===== src/rtl/perceptron_pkg.sv =====
// Shared types and constants for the perceptron training path.
package perceptron_pkg;

    localparam int unsigned N_INPUTS_DEF = 4;
    localparam int unsigned SIGN_DEF     = 1;
    localparam int unsigned Q_M_DEF      = 16;
    localparam int unsigned Q_N_DEF      = 16;
    localparam int unsigned LR_SHIFT_DEF = 4;

    function automatic int unsigned calc_w(input int unsigned sign_bits,
                                           input int unsigned q_m,
                                           input int unsigned q_n);
        return sign_bits + q_m + q_n;
    endfunction

    localparam int unsigned W_DEF = calc_w(SIGN_DEF, Q_M_DEF, Q_N_DEF);

    typedef enum logic [1:0] {
        ST_IDLE,
        ST_UPDATE,
        ST_BIAS,
        ST_DONE
    } state_e;

    typedef logic signed [W_DEF-1:0] fixed_t;

    localparam fixed_t FIXED_ONE = fixed_t'(1) << Q_N_DEF;

endpackage


===== src/rtl/fixed_sat_addsub.sv =====
// Signed fixed-point add/subtract with clamping to the W-bit two's complement range.
module fixed_sat_addsub
    import perceptron_pkg::*;
#(
    parameter int unsigned W = 33
) (
    input  logic signed [W-1:0] a_i,
    input  logic signed [W-1:0] b_i,
    input  logic                sub_i,
    output logic signed [W-1:0] sum_c_o
);

    localparam logic signed [W-1:0] MAX_V = {1'b0, {(W-1){1'b1}}};
    localparam logic signed [W-1:0] MIN_V = {1'b1, {(W-1){1'b0}}};

    logic signed [W:0] a_ext;
    logic signed [W:0] b_ext;
    logic signed [W:0] raw;

    assign a_ext = {a_i[W-1], a_i};
    assign b_ext = {b_i[W-1], b_i};
    assign raw   = sub_i ? (a_ext - b_ext) : (a_ext + b_ext);

    // Top two bits disagree only when the true result left the W-bit range.
    always_comb begin
        sum_c_o = raw[W-1:0];
        if (raw[W] != raw[W-1]) begin
            sum_c_o = raw[W] ? MIN_V : MAX_V;
        end
    end

endmodule


===== src/rtl/perceptron_weight_update.sv =====
// Perceptron learning-rule engine: owns weights/bias and updates them serially.
// Optional direct weight loading in IDLE is enabled by PERCEPTRON_WEIGHT_LOAD_EN.
module perceptron_weight_update
    import perceptron_pkg::*;
#(
    parameter int unsigned N_INPUTS = N_INPUTS_DEF,
    parameter int unsigned SIGN     = SIGN_DEF,
    parameter int unsigned Q_M      = Q_M_DEF,
    parameter int unsigned Q_N      = Q_N_DEF,
    parameter int unsigned LR_SHIFT = LR_SHIFT_DEF,
    localparam int unsigned W       = calc_w(SIGN, Q_M, Q_N)
`ifdef PERCEPTRON_WEIGHT_LOAD_EN
   ,localparam int unsigned LD_W    = $clog2(N_INPUTS + 1)
`endif
) (
    input  logic                  clk_i,
    input  logic                  rst_i,
    input  logic                  start_i,
    input  logic                  target_i,
    input  logic                  activation_i,
    input  logic [N_INPUTS*W-1:0] x_i,
    output logic [N_INPUTS*W-1:0] weights_o,
    output logic [W-1:0]          bias_o,
    output logic                  busy_o,
    output logic                  done_o,
    output logic [15:0]           err_count_o
`ifdef PERCEPTRON_WEIGHT_LOAD_EN
   ,input  logic                  load_i,
    input  logic [LD_W-1:0]       load_idx_i,
    input  logic [W-1:0]          load_data_i
`endif
);

    localparam int unsigned IDX_W = (N_INPUTS > 1) ? $clog2(N_INPUTS) : 1;
    localparam logic signed [W-1:0] BIAS_STEP = W'(1) << (Q_N - LR_SHIFT);

    state_e                state_q, state_d;
    logic [IDX_W-1:0]      idx_q, idx_d;
    logic                  sub_q, sub_d;
    logic signed [W-1:0]   x_q [N_INPUTS];
    logic signed [W-1:0]   x_d [N_INPUTS];
    logic signed [W-1:0]   w_q [N_INPUTS];
    logic signed [W-1:0]   w_d [N_INPUTS];
    logic signed [W-1:0]   bias_q, bias_d;
    logic [15:0]           err_cnt_q, err_cnt_d;
    logic                  busy_q, busy_d;
    logic                  done_q, done_d;

    logic signed [W-1:0]   op_a;
    logic signed [W-1:0]   op_b;
    logic signed [W-1:0]   sum_c;

    // One shared saturating adder serves both the weight and bias steps.
    always_comb begin
        op_a = bias_q;
        op_b = BIAS_STEP;
        if (state_q == ST_UPDATE) begin
            for (int k = 0; k < N_INPUTS; k++) begin
                if (idx_q == IDX_W'(k)) begin
                    op_a = w_q[k];
                    op_b = x_q[k] >>> LR_SHIFT;
                end
            end
        end
    end

    fixed_sat_addsub #(
        .W (W)
    ) u_addsub (
        .a_i     (op_a),
        .b_i     (op_b),
        .sub_i   (sub_q),
        .sum_c_o (sum_c)
    );

    always_ff @(posedge clk_i) begin
        if (rst_i) begin
            state_q   <= ST_IDLE;
            idx_q     <= '0;
            sub_q     <= 1'b0;
            bias_q    <= '0;
            err_cnt_q <= '0;
            busy_q    <= 1'b0;
            done_q    <= 1'b0;
            for (int k = 0; k < N_INPUTS; k++) begin
                w_q[k] <= '0;
                x_q[k] <= '0;
            end
        end else begin
            state_q   <= state_d;
            idx_q     <= idx_d;
            sub_q     <= sub_d;
            bias_q    <= bias_d;
            err_cnt_q <= err_cnt_d;
            busy_q    <= busy_d;
            done_q    <= done_d;
            for (int k = 0; k < N_INPUTS; k++) begin
                w_q[k] <= w_d[k];
                x_q[k] <= x_d[k];
            end
        end
    end

    always_comb begin
        state_d   = state_q;
        idx_d     = idx_q;
        sub_d     = sub_q;
        bias_d    = bias_q;
        err_cnt_d = err_cnt_q;
        for (int k = 0; k < N_INPUTS; k++) begin
            w_d[k] = w_q[k];
            x_d[k] = x_q[k];
        end

        case (state_q)
            ST_IDLE: begin
`ifdef PERCEPTRON_WEIGHT_LOAD_EN
                if (load_i) begin
                    // Index N_INPUTS addresses the bias.
                    if (load_idx_i == LD_W'(N_INPUTS)) begin
                        bias_d = load_data_i;
                    end
                    for (int k = 0; k < N_INPUTS; k++) begin
                        if (load_idx_i == LD_W'(k)) begin
                            w_d[k] = load_data_i;
                        end
                    end
                end else
`endif
                if (start_i) begin
                    for (int k = 0; k < N_INPUTS; k++) begin
                        x_d[k] = x_i[k*W +: W];
                    end
                    if (target_i == activation_i) begin
                        state_d = ST_DONE;
                    end else begin
                        // err = -1 exactly when the activation fired wrongly.
                        sub_d = activation_i;
                        idx_d = '0;
                        if (err_cnt_q != 16'hFFFF) begin
                            err_cnt_d = err_cnt_q + 16'd1;
                        end
                        state_d = ST_UPDATE;
                    end
                end
            end

            ST_UPDATE: begin
                for (int k = 0; k < N_INPUTS; k++) begin
                    if (idx_q == IDX_W'(k)) begin
                        w_d[k] = sum_c;
                    end
                end
                if (idx_q == IDX_W'(N_INPUTS - 1)) begin
                    state_d = ST_BIAS;
                end else begin
                    idx_d = idx_q + IDX_W'(1);
                end
            end

            ST_BIAS: begin
                bias_d  = sum_c;
                state_d = ST_DONE;
            end

            ST_DONE: begin
                state_d = ST_IDLE;
            end

            default: begin
                state_d = ST_IDLE;
            end
        endcase

        busy_d = (state_d != ST_IDLE);
        done_d = (state_d == ST_DONE);
    end

    for (genvar g = 0; g < N_INPUTS; g++) begin : g_wout
        assign weights_o[g*W +: W] = w_q[g];
    end

    assign bias_o      = bias_q;
    assign busy_o      = busy_q;
    assign done_o      = done_q;
    assign err_count_o = err_cnt_q;

endmodule


===== config.mk =====
export PLATFORM = asap7
export DESIGN_NAME = perceptron_weight_update
export DESIGN_NICKNAME = d
export VERILOG_FILES = /design/src/rtl/perceptron_pkg.sv /design/src/rtl/fixed_sat_addsub.sv /design/src/rtl/perceptron_weight_update.sv
export SDC_FILE = /design/constraint.sdc
export NUM_CORES = 1
export LEC_CHECK = 0
export BUFFER_PORTS_ARGS = -buffer_cell BUFx2_ASAP7_75t_R
export CORE_UTILIZATION = 45
export CORNER = BC
export DETAILED_ROUTE_END_ITERATION = 16
export PLACE_DENSITY = 0.65
export SYNTH_ARGS = -nofsm -noshare
export SYNTH_HDL_FRONTEND = slang
export SYNTH_SLANG_ARGS = --single-unit

===== constraint.sdc =====
# times in ps, capacitances in fF
create_clock -name clk_i -period 940 [get_ports clk_i]
set_input_delay 94 -clock clk_i [delete_from_list [all_inputs] [get_ports clk_i]]
set_output_delay 94 -clock clk_i [all_outputs]
set_load 0.5 [all_outputs]

Word-level counts from Yosys, hierarchy flattened
Memories as Yosys holds them, arrays and structs flattened.
Index checks and enable logic that the tools add are counted.
- register bits: 56
- bits in writable memories: 264
- input bits: 137
- output and inout port bits: 183
- logic and storage cells: 81
- memories kept: 2
- memories (memory ; depth ; width ; rd ports ; clocked after Yosys merged registers in ; wr ports ; line ; RTL):
    w_q ; 4 ; 33 ; 4 ; 0 ; 4 ; perceptron_weight_update.sv:42 ; logic signed [W-1:0] w_q [N_INPUTS];
    x_q ; 4 ; 33 ; 4 ; 0 ; 4 ; perceptron_weight_update.sv:40 ; logic signed [W-1:0] x_q [N_INPUTS];
- add/subtract/negate cells: 4
- eq/ne operators: 13
- mux-type cells: 39
- bitwise gates (word level): 9
- reduce and logical (&&, ||, !) cells: 7
- operators by type and width (kind ; count):
    33-bit two-way mux ; 24
    132-bit two-way mux ; 3
    33-bit by 33-bit adder with 34-bit output ; 1
    34-bit two-way mux ; 1
    33-bit by 33-bit subtractor with 34-bit output ; 1
    16-bit by 1-bit adder with 16-bit output, second input constant ; 1
    16-bit inequality test, second input constant ; 1
    2-bit two-way mux ; 6
    2-bit equality test, second input constant ; 5
    1-bit OR ; 8
    2-bit one-hot mux with 4 select lines ; 1
    4-bit AND reduction ; 2
    2-bit inequality test, second input constant ; 3
    2-bit by 1-bit equality test with 1-bit output, second input constant ; 2
    2-bit logical NOT ; 2
    2-bit one-hot mux with 2 select lines ; 1
    2-bit nonzero test ; 2
    1-bit two-way mux ; 3
    3-bit AND reduction ; 1
    2-bit by 1-bit adder with 2-bit output, second input constant ; 1
    1-bit equality test ; 1
    1-bit inequality test ; 1
    1-bit inverter ; 1

Depth between registers and ports, before layout
Gate-level depths: netlist of run 1.
- word-level depth: 13
- gate-level depth with buffers: 35
- mapped depth without buffers: 26

Hierarchy
A second synthesis of run 1 with hierarchy kept.
- cells, all modules: 2187
- area, all modules: 270.780 sq um
- modules (own cells, without submodules) (module ; times used ; cells an instance ; area an instance (sq um)):
    perceptron_weight_update ; 1 ; 1668 ; 211.220
    fixed_sat_addsub ; 1 ; 519 ; 59.559

Worst setup path before layout of run 1
Ideal clock, no wire load.
- path kind: register to register
- start: register idx_q[1]
- end: memory w_q[0][27]
- library setup time: 15.1 ps
- arrival: 750.2 ps
- required time: 924.9 ps
- path slack: 174.7 ps
- cell stages (with the launch flop): 36
- cell sequence: DFFHQNx1 BUFx6f BUFx3 BUFx3 BUFx2 BUFx2 BUFx2 BUFx2 BUFx2 AND2x2 AO21x1 OA21x2 OA211x2 AO21x1 NAND2x1 FAx1 INVx1 OA33x2 AO22x1 MAJx2 AO31x2 AO221x1 AO21x1 AO21x1 AND4x2 NOR3x2 OAI21x1 AO21x1 FAx1 BUFx2 INVx1 NOR2x1 OA211x2 OR3x1 NOR3x1 OA21x2
- RTL lines (item ; line ; RTL):
    from (decl) ; perceptron_weight_update.sv:38 ; logic [IDX_W-1:0] idx_q, idx_d;
    from (signal assigned) ; perceptron_weight_update.sv:91 ; idx_q <= idx_d;
    to (decl) ; perceptron_weight_update.sv:42 ;

==> results of run 1 <==
-- final cells by class --
cell class,instances,share of cell area (%)
clock buffer,25,2.06
inverter,240,3.50
clock inverter,5,0.353
multi-input combinational,1502,54.9
timing repair buffer,321,7.95
tap,182,1.76
sequential,304,29.4
-- final timing paths --
check                                  end  slack (ps)  cells after the start
worst max register to register  w_q[3][27]         143                     23
worst max-delay path            w_q[3][27]         143                     23
worst min register to register  w_q[1][25]          46                      2
worst min-delay path            x_q[0][31]          40                      2
-- critical path, cell delays in order (launching register included) --
cell      delay, ps
DFFHQNx3         53
BUFx3            36
BUFx6f           37
OR2x2            59
OA211x2          42
NOR3x1           14
AO211x2          26
AO211x2          40
OA31x2           32
XNOR2x2          32
XOR2x2           31
AND4x1           26
AND3x1           21
AND4x2           30
NOR3x2           17
OAI21x1          12
AO21x1           18
FAx1             46
BUFx6f           34
NAND2x1          26
AOI21x1          11
OR3x1            24
NOR3x1           21
OA21x2           21
-- layer usage --
| metal | up-vias | global-route usage [%] | wire length (um) | share of wire (%) |
|---|---|---|---|---|
| M2 | 11800 | 26.9 | 2740 | 36 |
| M3 | 1394 | 25.6 | 3810 | 51 |
| M1 | 8072 | - | - | - |
| M5 | 4 | 2.59 | 245 | 3.3 |
| M6 | 2 | 0 | 0 | 0 |
| M7 | - | 0.0925 | 6 | 0.080 |
| M4 | 246 | 2.73 | 703 | 9.4 |
-- Yosys cell counts (all sizes together) (4+ instances only) --
cell	number	area share (%)
AND4	26	0.96
OR3	60	1.9
BUF	176	4.8
AOI221	7	0.51
NOR3	11	0.68
AO21	108	3.4
OA31	8	0.63
XOR2	25	1.4
OAI21	20	0.84
NOR2	27	0.85
OR4	29	1.1
AND3	63	2.0
AOI22	4	0.21
OA211	315	13
NAND2	304	9.6
AO221	19	1.0
AO31	4	0.34
MAJ	46	2.2
INV	240	3.8
OR5	6	0.25
AO211	20	1.7
AOI211	39	2.5
OR2	58	1.8
AND5	8	0.34
AND2	106	3.4
DFFHQN	304	32
OA21	81	3.0
AOI21	30	1.3
XNOR2	51	3.0
AO22	4	0.19
-- registers in the layout, summed over array words and instances (netlist names) --
signal,flops
state_q,2
err_count_o,16
done_o,1
idx_q,2
busy_o,1
sub_q,1
w_q,132
bias_o,33
x_q,116
-- kinds of logic (layout without fill, tap and decap cells) --
logic type	after synthesis	count (layout)
AO/OA/AOI/OAI	676	676
XOR/XNOR	76	76
adder cells (fa/ha/maj)	49	49
buffers and inverters	416	591
flip-flops	304	304
AND/OR/NAND/NOR	701	701
-- per-stage QoR --
| stage | setup WS [ps] | power, uW | hold WS (ps) | util, % |
|---|---|---|---|---|
| 2_1_floorplan | 175 | 1330 | 43.9 | - |
| 3_3_place_gp | 165 | 1440 | 45.3 | 48.3 |
| 3_5_place_dp | 157 | 1450 | 45.2 | 48.3 |
| 4_1_cts | 160 | 1820 | 36.0 | 49.5 |
| 5_1_grt | 125 | 1860 | 35.7 | 49.5 |
| 6_report | 143 | 1820 | 40.3 | 49.5 |
-- where the power goes --
group          internal [uW]  switching, uW
combinational            393            471
clock                    190            188
sequential               553           29.1
==> results.txt, run 1 <==
status - complete, but fails checks
failing checks - max-slew violations
number of placement rows - 91
cell count after synthesis - 2222
worst-path fanout max - 108
setup TNS - 0 ps
adder-cell share of the synthesized area - 2.40%
via count - 21600
setup repair bufs after CTS - 0
# DRC - 0
r2r startpoint - idx_q[1]
Post-synth ARST share - 0%
Die Wd - 26.8 um
GRT Total Usage - 12.0%
peak supply drop - 0.00214 V
Clock Skew - 10.4 ps
Worst Max-Slew Pin Slew - 437 ps
worst endpoint data arrival time - 858 ps
Die Y - 26.8 um
Sequential Area - 88.7 um2
Max-Cap Viols - 0
PostCTS Resize Cnt - 0
H-Tree Level Count - 1
Starting Density - 45.6%
Slew headroom - -36.6%
die area - 720 um2
Seq/Total Area, Yosys - 31.9%
Cell Area, Synth - 278 um2
n_diodes - 0
cts hold-fix bufs - 0
f_max - 1.25 GHz
routability cong. - 0.629
DP Wirelength - 5500 um
area grow syn2layout - 8.52%
final net count - 2527
post-route cell area - 301 um2
CP Capture Type - flop
clock buffer count from CTS - 18
combinational family with the most area after synthesis - compound AO/OA/AOI/OAI gates
RSZ-0062 raised after global routing - no
IO Count - 320
post-synthesis simple-gate area fraction - 23.0%
Post-Syn Nets - 2362
clock sink count - 304
Syn Area/Cell - 0.125 um2
Final Routed Wirelength - 7500 um
vias per inst - 8.36
GR Overflow Total - 0
drt wl/cell - 2.91 um
most common cell after layout, fill and taps aside - OA211x2
non-filler instance count after layout - 2579
Setup CP Type - reg -> reg
Placed Instances - 2549
share of post-route cells with drive strength above 1 - 45.5%
CTS tree - done
Slew Limit Fails - 175
number of fill cells - 3140
DP Area - 294 um2
complex-gate fraction of the synthesized area - 29.7%
worst hold path type - in -> reg
Data required, critical path - 1001 ps
Hold Path Origin - x_i[31]
final period utilization - 84.8%
number of global-route vias before repair - 19200
Worst-path clk slew - 16 ps
Root Buffer - BUFx8
largest net degree at the start of global routing - 150
critical path launch point type - flop
final hold vios - 0
Final min period - 797 ps
multi-input combinational cell area - 165 um2
Port Buffers - 303
Leak Pwr - 0.207 uW
initial drt markers - 550
Worst-Skew Late Latency - 73 ps
most frequent cells in the layout - OA211x2 (315), BUFx2 (307), NAND2x1 (303), DFFHQNx1 (302), INVx1 (237)
top_reg_cell synth - DFFHQNx1
Core ar. - 609 um2
pwr dens - 6050 nW/um2
Synth Register Bits - 304
synth warn - 1
Setup Viol. Count Final - 0
Synth cell types - 50
XOR/XNOR Fraction of Synth Area - 4.40%
1st-pass router iterations - 4
Final ANT Viol Nets - 0
worst setup path startpoint - idx_q[1]
CTS Buffer Depth - 3
first-pass GRT wire length - 11000 um
(Power assumes the default switching activity.)
==> run 2: changes to the inputs <==
- clock period: 940 -> 810 ps (I/O delays scaled with it)
==> results.txt, run 2 (synthesis gave the netlist of run 1 again) <==
status - finished clean
WL M4 - 694 um
Final ANT Viol Nets - 0
drt wl/cell - 2.89 um
most common cell after layout, fill and taps aside - OA211x2
vias per inst - 8.33
Worst Max-Slew Pin Slew - 230 ps
non-filler instance count after layout - 2597
combinational power share - 46.7%
M2 wire length - 2730 um
sequential cell fraction of total power - 31.6%
largest net degree at the start of global routing - 131
CP Depth - 22
# DRC - 0
Clk pwr share - 21.8%
CP Capture Type - flop
Leak Pwr - 0.210 uW
share of post-route cells with drive strength above 1 - 45.9%
final hold vios - 0
PostCTS Resize Cnt - 0
IO Count - 320
post-route cell area - 304 um2
Final min period - 753 ps
Setup Viol. Count Final - 0
n_diodes - 0
final net count - 2543
GRT Total Usage - 12.0%
Die Wd - 26.8 um
clock buffer count from CTS - 18
initial drt markers - 642
CTS tree - done
Sw Ratio - 37.8%
setup repair bufs after CTS - 0
area grow syn2layout - 9.36%
via count - 21600
Worst-Skew Late Latency - 72 ps
Clock Skew - 9.20 ps
cts hold-fix bufs - 0
worst endpoint data arrival time - 814 ps
1st-pass router iterations - 4
Max-Cap Viols - 0
r2r startpoint - idx_q[0]
most frequent cells in the layout - OA211x2 (315), BUFx2 (305), NAND2x1 (303), DFFHQNx1 (302), INVx1 (237)
Worst-path clk slew - 15 ps
CP peak stage delay - 56 ps
WP buf/inv - 2
routed wl M3 - 3800 um
max reg flops - 132
final core utilization - 49.8%
pwr dens - 7050 nW/um2
first-pass GRT wire length - 11000 um
DP Wirelength - 5580 um
peak supply drop - 0.00245 V
Pint - 1330 uW
Sw Pwr - 808 uW
clock sink count - 304
critical path's top delay family - simple AND/OR/NAND/NOR gates
Critical Path Slowest Stage Cell - OR2x2
routability cong. - 0.615
H-Tree Level Count - 1
GR Overflow Total - 0
Slew headroom - 28.2%
Data required, critical path - 871 ps
die area - 720 um2
critical path launch point type - flop
Final Routed Wirelength - 7490 um
Port Buffers - 303
Core ar. - 609 um2
f_max - 1.33 GHz
Die Y - 26.8 um
R2R cell count - 22
most flop-heavy register - w_q
setup TNS - 0 ps
worst hold path type - in -> reg
Root Buffer - BUFx8
CP cell instances - BUFx6f, OR2x2, OA211x2, NOR3x1, AO211x2, AO211x2, OA31x2, XNOR2x2, XOR2x2, AND4x1, AND3x1, AND4x2, NOR3x2, OAI21x1, AO21x1, FAx1, BUFx6f, NAND2x1, AOI21x1, OR3x1, NOR3x1, OA21x2
Starting Density - 45.6%
DP Area - 295 um2
RSZ-0062 raised after global routing - no
CP endpoint - w_q[1][27]
number of placement rows - 91
Setup CP Type - reg -> reg
flop-to-flop setup slack - 57 ps
Placed Instances - 2564
worst setup path startpoint - idx_q[0]
CTS Buffer Depth - 3
number of global-route vias before repair - 19300
RR Endpoint - w_q[1][27]
worst-path fanout max - 81
final period utilization - 93.0%
Slew Limit Fails - 0
## run 2: changes by cell type in the layout (fill, tap and decap cells not counted), sizes merged
| cell | before | now |
|---|---|---|
| BUF | 346 | 361 |
| CKINVDC | 2 | 1 |
| INV | 243 | 247 |
## run 2: metrics by stage
stage | hold slack (ps) | total power, uW | setup slack [ps]
finish | 26.2 | 2140 | 56.8
global route | 20.7 | 2190 | 32.7
CTS | 23.9 | 2140 | 76.4
detailed placement | 44.9 | 1680 | 74.7
global placement | 45.2 | 1680 | 78.1
floorplan | 43.9 | 1540 | 44.7
## run 2: worst min path at each step
| stage | from | endpoint | slack [ps] | depth (start not counted) |
|---|---|---|---|---|
| floorplan | bias_o[30] | bias_o[30] | 44 | 2 |
| global placement | w_q[3][29] | w_q[3][29] | 45 | 2 |
| detailed placement | bias_o[29] | bias_o[29] | 45 | 2 |
| CTS | x_i[30] | x_q[0][30] | 24 | 2 |
| global route | x_i[44] | x_q[1][11] | 21 | 2 |
| finish | x_i[91] | x_q[2][25] | 26 | 2 |
## run 2: per-layer routing
metal | global-route usage [%] | vias to the layer above
M1 | - | 8107
M2 | 26.9 | 11900
M3 | 25.3 | 1316
M4 | 2.64 | 248
M5 | 2.94 | 2
M6 | 0 | 0
M7 | 0 | -
## run 2: power groups by stage
stage / clock network, uW / logic, uW / registers (uW)
4_1_cts: 468 / 992 / 676
3_3_place_gp: 0 / 984 / 694
3_5_place_dp: 0 / 990 / 694
2_1_floorplan: 0 / 849 / 689
5_1_grt: 484 / 1030 / 677
6_report: 466 / 998 / 675
## run 2: final cells by class
type                    instances  area, um2
well taps                     182       5.31
multi-input cells            1502        165
clock buffers                  24       6.50
clock inverters                 8       1.30
repair buffers                337       25.8
inverters                     240       10.6
fillers                      3177        305
flip-flops and latches        304       88.7
